$ cat src/rtl/usb_pkg.sv
// Shared USB line-level constants, packet length defaults and TX state encoding.
package usb_pkg;

  localparam int unsigned CNT_W = 7;

  localparam int unsigned DATA_BITS_DEF   = 88;
  localparam int unsigned HSHAKE_BITS_DEF = 8;

  // Line symbols as {dp, dm}
  localparam logic [1:0] SYM_J = 2'b10;
  localparam logic [1:0] SYM_K = 2'b01;
  localparam logic [1:0] SYM_X = 2'b00;

  typedef enum logic [2:0] {
    ST_IDLE = 3'd0,
    ST_SYNC = 3'd1,
    ST_DATA = 3'd2,
    ST_EOP1 = 3'd3,
    ST_EOP2 = 3'd4,
    ST_EOPJ = 3'd5
  } tx_state_e;

  // SYNC pattern K,J,K,J,K,J,K,K: J on odd positions except the final slot
  function automatic logic [1:0] sync_sym(input logic [2:0] idx);
    return (idx[0] && (idx != 3'd7)) ? SYM_J : SYM_K;
  endfunction

endpackage

$ cat src/rtl/tx_dpdm_cnt.sv
// Generic 7-bit up counter with synchronous clear (clear wins over increment).
module tx_dpdm_cnt
  import usb_pkg::*;
(
  input  logic             clk,
  input  logic             rst,
  input  logic             clr,
  input  logic             inc,
  output logic [CNT_W-1:0] cnt_q
);

  logic [CNT_W-1:0] cnt_d;

  // Next count
  always_comb begin
    cnt_d = cnt_q;
    if (clr) begin
      cnt_d = '0;
    end else if (inc) begin
      cnt_d = cnt_q + CNT_W'(1);
    end
  end

  // Count register
  always_ff @(posedge clk) begin
    if (rst) begin
      cnt_q <= '0;
    end else begin
      cnt_q <= cnt_d;
    end
  end

endmodule

$ cat src/rtl/tx_dpdm.sv
// USB packet line driver: SYNC, NRZI payload from tx_nrzi, then SE0,SE0,J EOP.
module tx_dpdm
  import usb_pkg::*;
#(
  parameter int unsigned DATA_BITS   = DATA_BITS_DEF,
  parameter int unsigned HSHAKE_BITS = HSHAKE_BITS_DEF
) (
  input  logic       clk,
  input  logic       rst,
  input  logic       send_data,
  input  logic       send_hshake,
  input  logic       abort,
  input  logic       s_in,
  output logic       start_tx_nrzi,
  output logic       bit_take,
  output logic       end_tx_nrzi,
  output logic [1:0] bus_out,
  output logic       bus_en,
  output logic       busy,
  output logic       done
);

  localparam logic [CNT_W-1:0] DATA_LEN   = CNT_W'(DATA_BITS);
  localparam logic [CNT_W-1:0] HSHAKE_LEN = CNT_W'(HSHAKE_BITS);
  localparam logic [CNT_W-1:0] SYNC_LAST  = CNT_W'(7);

  tx_state_e        state_q, state_d;
  logic [CNT_W-1:0] len_q, len_d;
  logic [CNT_W-1:0] cnt_q;
  logic [CNT_W-1:0] len_last;
  logic             cnt_clr, cnt_inc;

  assign len_last = len_q - CNT_W'(1);

  // Shared bit/symbol counter
  tx_dpdm_cnt u_cnt (
    .clk   (clk),
    .rst   (rst),
    .clr   (cnt_clr),
    .inc   (cnt_inc),
    .cnt_q (cnt_q)
  );

  // Next state, length latch and Moore outputs; abort overrides everything
  always_comb begin
    state_d       = state_q;
    len_d         = len_q;
    cnt_clr       = 1'b0;
    cnt_inc       = 1'b0;
    start_tx_nrzi = 1'b0;
    bit_take      = 1'b0;
    end_tx_nrzi   = 1'b0;
    bus_out       = SYM_X;
    bus_en        = 1'b0;
    busy          = 1'b0;
    done          = 1'b0;

    case (state_q)
      ST_IDLE: begin
        if (send_hshake) begin
          len_d   = HSHAKE_LEN;
          cnt_clr = 1'b1;
          state_d = ST_SYNC;
        end else if (send_data) begin
          len_d   = DATA_LEN;
          cnt_clr = 1'b1;
          state_d = ST_SYNC;
        end
      end
      ST_SYNC: begin
        bus_en  = 1'b1;
        busy    = 1'b1;
        bus_out = sync_sym(cnt_q[2:0]);
        cnt_inc = 1'b1;
        if (cnt_q == SYNC_LAST) begin
          start_tx_nrzi = 1'b1;
          cnt_clr       = 1'b1;
          state_d       = ST_DATA;
        end
      end
      ST_DATA: begin
        bus_en   = 1'b1;
        busy     = 1'b1;
        bit_take = 1'b1;
        bus_out  = s_in ? SYM_J : SYM_K;
        cnt_inc  = 1'b1;
        if (cnt_q == len_last) begin
          end_tx_nrzi = 1'b1;
          cnt_clr     = 1'b1;
          state_d     = ST_EOP1;
        end
      end
      ST_EOP1: begin
        bus_en  = 1'b1;
        busy    = 1'b1;
        state_d = ST_EOP2;
      end
      ST_EOP2: begin
        bus_en  = 1'b1;
        busy    = 1'b1;
        state_d = ST_EOPJ;
      end
      ST_EOPJ: begin
        bus_en  = 1'b1;
        busy    = 1'b1;
        bus_out = SYM_J;
        done    = 1'b1;
        state_d = ST_IDLE;
      end
      default: begin
        cnt_clr = 1'b1;
        state_d = ST_IDLE;
      end
    endcase

    if (abort) begin
      state_d     = ST_IDLE;
      len_d       = len_q;
      cnt_clr     = 1'b1;
      cnt_inc     = 1'b0;
      done        = 1'b0;
      end_tx_nrzi = 1'b0;
    end
  end

  // State and latched length registers
  always_ff @(posedge clk) begin
    if (rst) begin
      state_q <= ST_IDLE;
      len_q   <= DATA_LEN;
    end else begin
      state_q <= state_d;
      len_q   <= len_d;
    end
  end

endmodule

$ cat config.mk
export PLATFORM = asap7
export DESIGN_NAME = tx_dpdm
export DESIGN_NICKNAME = d
export VERILOG_FILES = /design/src/rtl/usb_pkg.sv /design/src/rtl/tx_dpdm_cnt.sv /design/src/rtl/tx_dpdm.sv
export SDC_FILE = /design/constraint.sdc
export NUM_CORES = 1
export LEC_CHECK = 0
export BUFFER_PORTS_ARGS = -buffer_cell BUFx2_ASAP7_75t_R
export CAP_MARGIN = 10
export CORE_MARGIN = 1
export CORE_UTILIZATION = 49
export CORNER = TC
export CTS_CLUSTER_DIAMETER = 50
export DETAILED_ROUTE_END_ITERATION = 16
export GPL_TIMING_DRIVEN = 0
export PLACE_DENSITY = 0.78
export SLEW_MARGIN = 30
export SYNTH_ARGS = -nofsm -noshare
export SYNTH_HDL_FRONTEND = slang
export SYNTH_SLANG_ARGS = --single-unit
$ cat constraint.sdc
# times in ps, capacitances in fF
create_clock -name clk -period 260 [get_ports clk]
set_input_delay 26 -clock clk [delete_from_list [all_inputs] [get_ports clk]]
set_output_delay 26 -clock clk [all_outputs]
set_load 0.5 [all_outputs]
==> reports/metrics.cfg, run 1 <==
[floorplan]
rows=16
core_um2=19.4
die_h_um=6.52
dieArea_um2=42.5
die-width_um=6.52
ioPinCount=14
start_util_pct=51.7

[synth]
netlist_area_um2=10.0
synthDistinctLibCells=26
synth_top_cell_area_share_pct=32.0
ys_ff_latch=11
synth_top_area_cell=DFFHQNx1
avgSynthCellArea_um2=0.121
synthTopCellsByArea=DFFHQNx1 (32%), AND3x1 (7.0%), OA21x2 (6.1%)
netlist_instances=83
yosysWarnings=1
syn_nets=89
ys_seq_area_share_pct=32.0

[drt]
via_count=869
drt_first_iter_violations=21
dr.pass1.iters=2
routed_wl_um=198
vias_per_cell=6.03
ant_nets=0
drcViolationCount=0
wl_per_cell_um=1.38

[timing]
report.final.slew_viol_count=0
rsz0062_at_grt=true
finClkSkew_ps=2.41
setup_viol=2
min_period_over_period_pct=102
setup_ws_ps=-4.49
fmax_mhz=3780
fin_crit_ps=264
slew_headroom_pct=83.0
hold_viol_final=0
worst_pin_slew_ps=54.4

[final_layout]
mostFrequentLayoutCells=BUFx2 (16), BUFx3 (16), DFFHQNx1 (10)
fin_cells=144
insertedDiodeCount=0
syn_to_final_growth_pct=35.1
fin_util_pct=69.9
layout-drive-gt1-share_pct=47.3
multi_input_area_um2=6.07
nNetsFinal=119
seqCellArea_um2=3.22
nFillCells=112

[clock_tree]
htree_levels=1
cts-buffers-inserted=3
hold_buffers=0
cts_tree=done
clk_path_buf_depth=2
clock_tree.root_cell=BUFx2
cts.clk_slew.worst_paths_ps=21
clock-sinks=11
insertion_delay_ps=40

[worst_setup_path]
worst_path_max_delay_cell=DFFHQNx1
crit_family=simple AND/OR/NAND/NOR gates
critPathArrivalTime_ps=238
start_kind=flip-flop
crit_path_max_incr_delay_ps=64
path_class=flip-flop to output port
critPathMaxFanout=4
end_kind=output port
worstPathRequired_ps=234
path_buf_inv=1
worstPathCellList=OR3x1, OA21x2, OR5x1, NOR2x1, BUFx3

[power]
power_leakage_nw=14.3
p_clk_share_pct=30.8
swShare_pct=26.3
power_frac_seq_pct=49.3
comb_power_share_pct=19.9
p_per_area_nw_per_um2=7790
switchingPower_uw=27.8
irDropWorstVdd_uv=3210
internal_power_uw=77.6

[grt]
grt.total_usage_pct=6.07
grt-ovfl-total=0
grt_max_degree=9
grt_pass1_vias=806
grt_pass1_wl_um=324

[place]
place_inst=127
portBuffers=12
hpwl_um=138
routabilityCongestion=0.460

[status]
outcome=finished with violations
violations=setup timing

[run]
drv_cap=0

[hold_path]
hold_class=input port to flip-flop

-- logic make-up (layout without fill, tap and decap cells) --
family,count (synthesis),after routing,synth area share [%]
simple gates,35,35,34.2
compound gates,19,19,20.1
buf+inv,15,44,8.73
flops,11,11,32.0
xor+xnor,3,3,4.95
-- Yosys cell counts (all sizes together) --
library cell	number
AND2	2
AND3	8
AND4	2
AND5	1
AO21	5
AOI21	1
BUF	5
DFFHQN	11
INV	10
NAND2	6
NAND3	1
NOR2	3
NOR3	1
OA21	6
OA211	2
OA33	1
OAI21	4
OR2	2
OR3	5
OR4	2
OR5	2
XNOR2	1
XOR2	2
-- area by class of cell --
cell class                 count  share of cell area [%]
inverter                      10                    3.34
tap                           32                    6.90
buffer                         4                    3.23
clock buffer                   4                    2.16
multi-input combinational     57                    44.8
sequential                    11                    23.8
timing repair buffer          26                    15.7
-- metrics by stage --
stage | instance area (um2) | setup WS, ps | hold slack (ps) | power (mW) | TNS (ps)
finish | 13.5 | -4.49 | 5.35 | 0.105 | -5.20
global route | 13.5 | -11.5 | 3.64 | 0.108 | -20.5
CTS | 13.1 | -4.47 | 5.60 | 0.104 | -7.70
detailed placement | 11.8 | -8.24 | 51.1 | 0.0730 | -29.4
global placement | 11.8 | -6.10 | 50.9 | 0.0729 | -23.6
floorplan | 10.0 | 0.590 | 31.7 | 0.0684 | 0
-- worst paths after layout --
path | start | to | slack [ps] | depth (start not counted)
worst min register to register | len_q[4]$_SDFFE_PP1P_ | len_q[4]$_SDFFE_PP1P_ | 73 | 2
worst min-delay path | rst | len_q[4]$_SDFFE_PP1P_ | 5 | 2
worst max register to register | u_cnt.cnt_q[2]$_SDFFE_PP0P_ | u_cnt.cnt_q[6]$_SDFFE_PP0P_ | -0.7 | 5
worst max-delay path | u_cnt.cnt_q[6]$_SDFFE_PP0P_ | end_tx_nrzi | -4 | 5
-- sequential cells by signal, indices dropped and copies added, names as in the netlist --
| name | flops |
|---|---|
| u_cnt.cnt_q | 7 |
| state_q | 3 |
| len_q | 1 |
-- power groups by stage --
stage	sequential [mW]	clock, mW	combinational [mW]
after floorplan	0.0543	0	0.0142
after global placement	0.0543	0	0.0185
after detailed placement	0.0544	0	0.0186
after CTS	0.0519	0.0323	0.0200
after global routing	0.0519	0.0343	0.0219
final	0.0519	0.0325	0.0210
-- repair_timing --
item                       4_1_cts  5_1_grt
pin swaps                        4        3
setup endpoints to repair       12        6
setup buffers                    9        5
gates resized for setup          5        2
-- per-layer routing --
metal	track usage (%)	routed length, um	vias up
M3	11.5	95	45
M5	3.07	6	0
M6	0	0	0
M1	-	-	344
M7	0	0	-
M4	2.20	15	10
M2	13.0	80	470
No activity file was read; power rests on OpenSTA's default activity.
==> inputs of run 2 (changes only) <==
--- a/config.mk
+++ b/config.mk
@@ -8,12 +8,12 @@
 export BUFFER_PORTS_ARGS = -buffer_cell BUFx2_ASAP7_75t_R
 export CAP_MARGIN = 10
 export CORE_MARGIN = 1
-export CORE_UTILIZATION = 49
+export CORE_UTILIZATION = 50
 export CORNER = TC
 export CTS_CLUSTER_DIAMETER = 50
 export DETAILED_ROUTE_END_ITERATION = 16
 export GPL_TIMING_DRIVEN = 0
-export PLACE_DENSITY = 0.78
+export PLACE_DENSITY = 0.77
 export SLEW_MARGIN = 30
 export SYNTH_ARGS = -nofsm -noshare
 export SYNTH_HDL_FRONTEND = slang
==> constraint.sdc (replaced) <==
# times in ps, capacitances in fF
create_clock -name clk -period 290 [get_ports clk]
set_input_delay 29 -clock clk [delete_from_list [all_inputs] [get_ports clk]]
set_output_delay 29 -clock clk [all_outputs]
set_load 0.5 [all_outputs]
==> reports/metrics.cfg, run 2 (synthesized netlist as in run 1, its figures left out) <==
[place]
portBuffers=12  ; unchanged
place_inst=127  ; unchanged
place_worst_setup_slack_ps=14.9  ; +23.1 ps
hpwl_um=139  ; +1.3%
place_area_um2=11.8  ; unchanged
routabilityCongestion=0.532  ; +16%

[drt]
drcViolationCount=0  ; unchanged
dr.pass1.iters=3  ; +1
drt-m2-wl_um=71  ; -11%
ant_nets=0  ; unchanged
route.m4.wl_um=18  ; +20%
routed_wl_um=176  ; -11%
wl_per_cell_um=1.32  ; -3.8%
via_count=781  ; -10%
m3RoutedLength_um=78  ; -18%
vias_per_cell=5.87  ; -2.7%
drt_first_iter_violations=16  ; -24%

[floorplan]
core_um2=19.1  ; -1.2%
ioPinCount=14  ; unchanged
rows=16  ; unchanged
die_h_um=6.48  ; -0.71%
die-width_um=6.48  ; -0.71%
dieArea_um2=41.9  ; -1.4%
start_util_pct=52.4  ; +0.63 points

[final_layout]
mostFrequentLayoutCells=BUFx2 (20), INVx1 (10), DFFHQNx1 (10)
largest_reg_flops=7  ; unchanged
final_common_cell=BUFx2
syn_to_final_growth_pct=22.9
fin_util_pct=64.3  ; -5.6 points
layout-drive-gt1-share_pct=39.6  ; -7.7 points
fin_cells=133  ; -7.6%
insertedDiodeCount=0  ; unchanged
design_area_um2=12.3  ; -9.1%
nFillCells=121  ; +8.0%
regMostFlops=u_cnt.cnt_q
nNetsFinal=108  ; -9.2%
reg_top3=u_cnt.cnt_q x7, state_q x3, len_q x1

[power]
power_leakage_nw=11.5  ; -20%
irDropWorstVdd_uv=2200  ; -31%
p_per_area_nw_per_um2=7600  ; -2.4%
fin_total_pwr_uw=93.6  ; -11%

[timing]
report.final.slew_viol_count=0  ; unchanged
min_period_over_period_pct=96.1
setup_viol=0  ; -2
slew_headroom_pct=83.0  ; about the same
worst_pin_slew_ps=54.4  ; -0.0320 ps
finalSetupTns_ps=0  ; +5.20 ps
whs_ps=7.47  ; +2.12 ps
finClkSkew_ps=2.58  ; +0.171 ps
fin_crit_ps=279
fmax_mhz=3590
rsz0062_at_grt=false
setup_ws_ps=11.3  ; +15.8 ps
hold_viol_final=0  ; unchanged

[worst_setup_path]
path_class=flip-flop to output port
worstPathRequired_ps=261  ; +27 ps
crit_path_max_incr_delay_ps=72  ; +8 ps
start_kind=flip-flop
critPathArrivalTime_ps=250  ; +11 ps
worstPathCellList=NOR3x1, NAND3x1, OR5x1, NOR2x1, BUFx2
worst_path_max_delay_cell=DFFHQNx1
critPathMaxFanout=5  ; +1
path_buf_inv=1  ; unchanged
crit_family=simple AND/OR/NAND/NOR gates
end_kind=output port

[clock_tree]
cts-buffers-inserted=3  ; unchanged
cts.clk_slew.worst_paths_ps=21  ; about the same
clock_tree.root_cell=BUFx2
clk_path_buf_depth=2  ; unchanged
hold_buffers=0  ; unchanged
cts_tree=done
clock-sinks=11  ; unchanged
insertion_delay_ps=40  ; about the same
htree_levels=1  ; unchanged

[status]
outcome=completed

[grt]
grt-ovfl-total=0  ; unchanged
grt_max_degree=9  ; unchanged
grt_pass1_wl_um=310  ; -4.3%
grt.total_usage_pct=5.71  ; -0.36 points
grt_pass1_vias=724  ; -10%

[hold_path]
hold_class=input port to flip-flop

[run]
drv_cap=0  ; unchanged

run 2: cell types whose count changed in the layout (fill, tap and decap cells not counted), sizes merged:
cell	before	now
BUF	34	23
run 2: per-layer routing:
layer,vias to the layer above,GRT usage (%),share of wire [%]
M7,-,0,0
M6,0,0,0
M5,0,2.77,4.0
M4,7,2.10,10
M3,42,9.57,44
M2,408,13.9,40
M1,324,-,-
run 2: report_power, final:
part	total [mW]	switching (mW)	internal, mW	leakage [nW]
Clock	0.0287	0.0148	0.0140	0.273
Sequential	0.0468	0.000800	0.0460	2.47
Combinational	0.0181	0.00881	0.00924	8.73
Total	0.0936	0.0244	0.0692	11.5
run 2: timing repair:
action / CTS / global route
endpoints found under the setup margin: 0 / 1
gates resized for setup: 0 / 1
setup buffers: 0 / 2
run 2: area by class of cell:
class                           count  area (um2)  area share (%)
Tap cell                           32       0.933            7.58
Buffer                              5       0.437            3.55
Clock buffer                        4       0.292            2.37
Sequential cell                    11        3.22            26.2
Timing Repair Buffer               14        1.05            8.53
Inverter                           10       0.437            3.55
Multi-Input combinational cell     57        5.93            48.2
run 2: path summary, 6_finish.rpt:
kind | end | slack, ps | cells after the start | startpoint
setup reg to reg | u_cnt.cnt_q[6]$_SDFFE_PP0P_ | 12 | 5 | u_cnt.cnt_q[1]$_SDFFE_PP0P_
hold / removal | len_q[4]$_SDFFE_PP1P_ | 7 | 2 | rst
hold reg to reg | len_q[4]$_SDFFE_PP1P_ | 73 | 2 | len_q[4]$_SDFFE_PP1P_
setup / recovery | end_tx_nrzi | 11 | 5 | u_cnt.cnt_q[1]$_SDFFE_PP0P_
==> inputs of run 3 (changes only) <==
--- a/config.mk
+++ b/config.mk
@@ -13,7 +13,7 @@
 export CTS_CLUSTER_DIAMETER = 50
 export DETAILED_ROUTE_END_ITERATION = 16
 export GPL_TIMING_DRIVEN = 0
-export PLACE_DENSITY = 0.77
+export PLACE_DENSITY = 0.85
 export SLEW_MARGIN = 30
 export SYNTH_ARGS = -nofsm -noshare
 export SYNTH_HDL_FRONTEND = slang
==> reports/metrics.cfg, run 3 (synthesized netlist as in run 1, its figures left out) <==
[timing]
report.final.slew_viol_count=0  ; unchanged
min_period_over_period_pct=97.2  ; +1.1 points
hold_viol_final=0  ; unchanged
slew_headroom_pct=83.8  ; +0.78 points
worst_pin_slew_ps=51.9  ; -2.49 ps
finClkSkew_ps=2.88  ; +0.295 ps
rsz0062_at_grt=false
fin_crit_ps=282  ; +3.16 ps
finalSetupTns_ps=0  ; unchanged
setup_viol=0  ; unchanged
fmax_mhz=3550  ; -1.1%

[floorplan]
start_util_pct=52.4  ; unchanged
die_h_um=6.48  ; unchanged
dieArea_um2=41.9  ; unchanged
ioPinCount=14  ; unchanged
die-width_um=6.48  ; unchanged
rows=16  ; unchanged
core_um2=19.1  ; unchanged

[grt]
grt_max_degree=9  ; unchanged
grt_pass1_wl_um=308  ; -0.65%
grt.total_usage_pct=5.77  ; +0.057 points
grt_pass1_vias=735  ; +1.5%
grt-ovfl-total=0  ; unchanged

[clock_tree]
clock_tree.root_cell=BUFx2
clk_path_buf_depth=2  ; unchanged
cts.clk_slew.worst_paths_ps=22  ; about the same
cts-buffers-inserted=3  ; unchanged
insertion_delay_ps=42  ; about the same
cts_tree=done
clock-sinks=11  ; unchanged
htree_levels=1  ; unchanged

[drt]
route.m4.wl_um=15  ; -17%
via_count=805  ; +3.1%
drt_first_iter_violations=2  ; -14
ant_nets=0  ; unchanged
drt-m2-wl_um=60  ; -15%
m3RoutedLength_um=97  ; +24%
routed_wl_um=180  ; +2.3%
vias_per_cell=6.10  ; +3.9%
wl_per_cell_um=1.36  ; +3.0%
dr.pass1.iters=2  ; -1
drcViolationCount=0  ; unchanged

[place]
hpwl_um=140  ; +0.50%
place_inst=127  ; unchanged
routabilityCongestion=0.480  ; -9.8%
portBuffers=12  ; unchanged
place_area_um2=11.8  ; unchanged

[final_layout]
final_common_cell=BUFx2
fin_cells=132  ; -0.75%
insertedDiodeCount=0  ; unchanged
design_area_um2=12.2  ; -0.71%
layout-drive-gt1-share_pct=39.0  ; -0.60 points
reg_top3=u_cnt.cnt_q x7, state_q x3, len_q x1
regMostFlops=u_cnt.cnt_q
syn_to_final_growth_pct=22.0
nNetsFinal=107  ; -0.93%
mostFrequentLayoutCells=BUFx2 (20), INVx1 (10), DFFHQNx1 (10)
fin_util_pct=63.9  ; -0.46 points
largest_reg_flops=7  ; unchanged

[hold_path]
hold_class=input port to flip-flop

[worst_setup_path]
critPathArrivalTime_ps=253  ; +3 ps
worst_path_max_delay_cell=DFFHQNx1
critPathMaxFanout=6  ; +1
end_kind=output port
worstPathRequired_ps=261  ; about the same
crit_path_max_incr_delay_ps=72  ; about the same
worstPathCellList=INVx1, OR3x1, OA21x2, BUFx2, BUFx2
start_kind=flip-flop
path_class=flip-flop to output port
crit_top_cell=BUFx2

[status]
outcome=completed

[power]
irDropWorstVdd_uv=2180  ; -0.77%
fin_total_pwr_uw=93.7  ; +0.14%
p_per_area_nw_per_um2=7670  ; +0.86%
power_leakage_nw=11.4  ; -0.88%

[run]
drv_cap=0  ; unchanged

==> run 3: final timing paths <==
check | start | end | slack, ps | depth (start not counted)
min reg2reg | u_cnt.cnt_q[5]$_SDFFE_PP0P_ | u_cnt.cnt_q[5]$_SDFFE_PP0P_ | 75 | 2
max | state_q[0]$_SDFFE_PP0P_ | busy | 8 | 5
max reg2reg | u_cnt.cnt_q[0]$_SDFFE_PP0P_ | u_cnt.cnt_q[6]$_SDFFE_PP0P_ | 16 | 6
min | rst | len_q[4]$_SDFFE_PP1P_ | 6 | 2
==> run 3: timing repair <==
action	4_1_cts	5_1_grt
setup endpoints to repair	0	2
hold buffers	0	0
gates resized for setup	0	1
setup buffers	0	1
==> run 3: area by class of cell <==
type,instances,area (um2)
inverter,10,0.437
timing repair buffer,13,0.962
clock buffer,4,0.292
multi-input combinational,57,5.93
buffer,5,0.437
sequential,11,3.22
fill,121,6.91
tap,32,0.933
==> run 3: metrics by stage <==
step / hold slack [ps] / setup slack [ps]
2_1_floorplan: 34.7 / 24.6
3_3_place_gp: 53.4 / 16.4
3_5_place_dp: 53.9 / 15.1
4_1_cts: 6.27 / 5.78
5_1_grt: 4.53 / 0.149
6_report: 5.82 / 8.18
==> run 3: worst max-delay path: cells and delay by family, from the launching register on <==
family | cells | cell delay [ps]
flops | 1 | 72
buf+inv | 3 | 70
simple gates | 1 | 45
compound gates | 1 | 24
==> run 3: where the power goes <==
group / switching [mW] / internal (mW) / total [mW]
sequential: 0.00106 / 0.0459 / 0.0470
combinational: 0.00841 / 0.00842 / 0.0168
clock: 0.0159 / 0.0140 / 0.0299
==> run 3: metal layers <==
metal,GRT usage (%),up-vias,share of wire [%]
M7,0,-,0
M6,0,0,0
M5,2.77,0,3.9
M4,2.70,15,8.3
M3,11.6,49,54
M2,11.2,420,33
M1,-,321,-
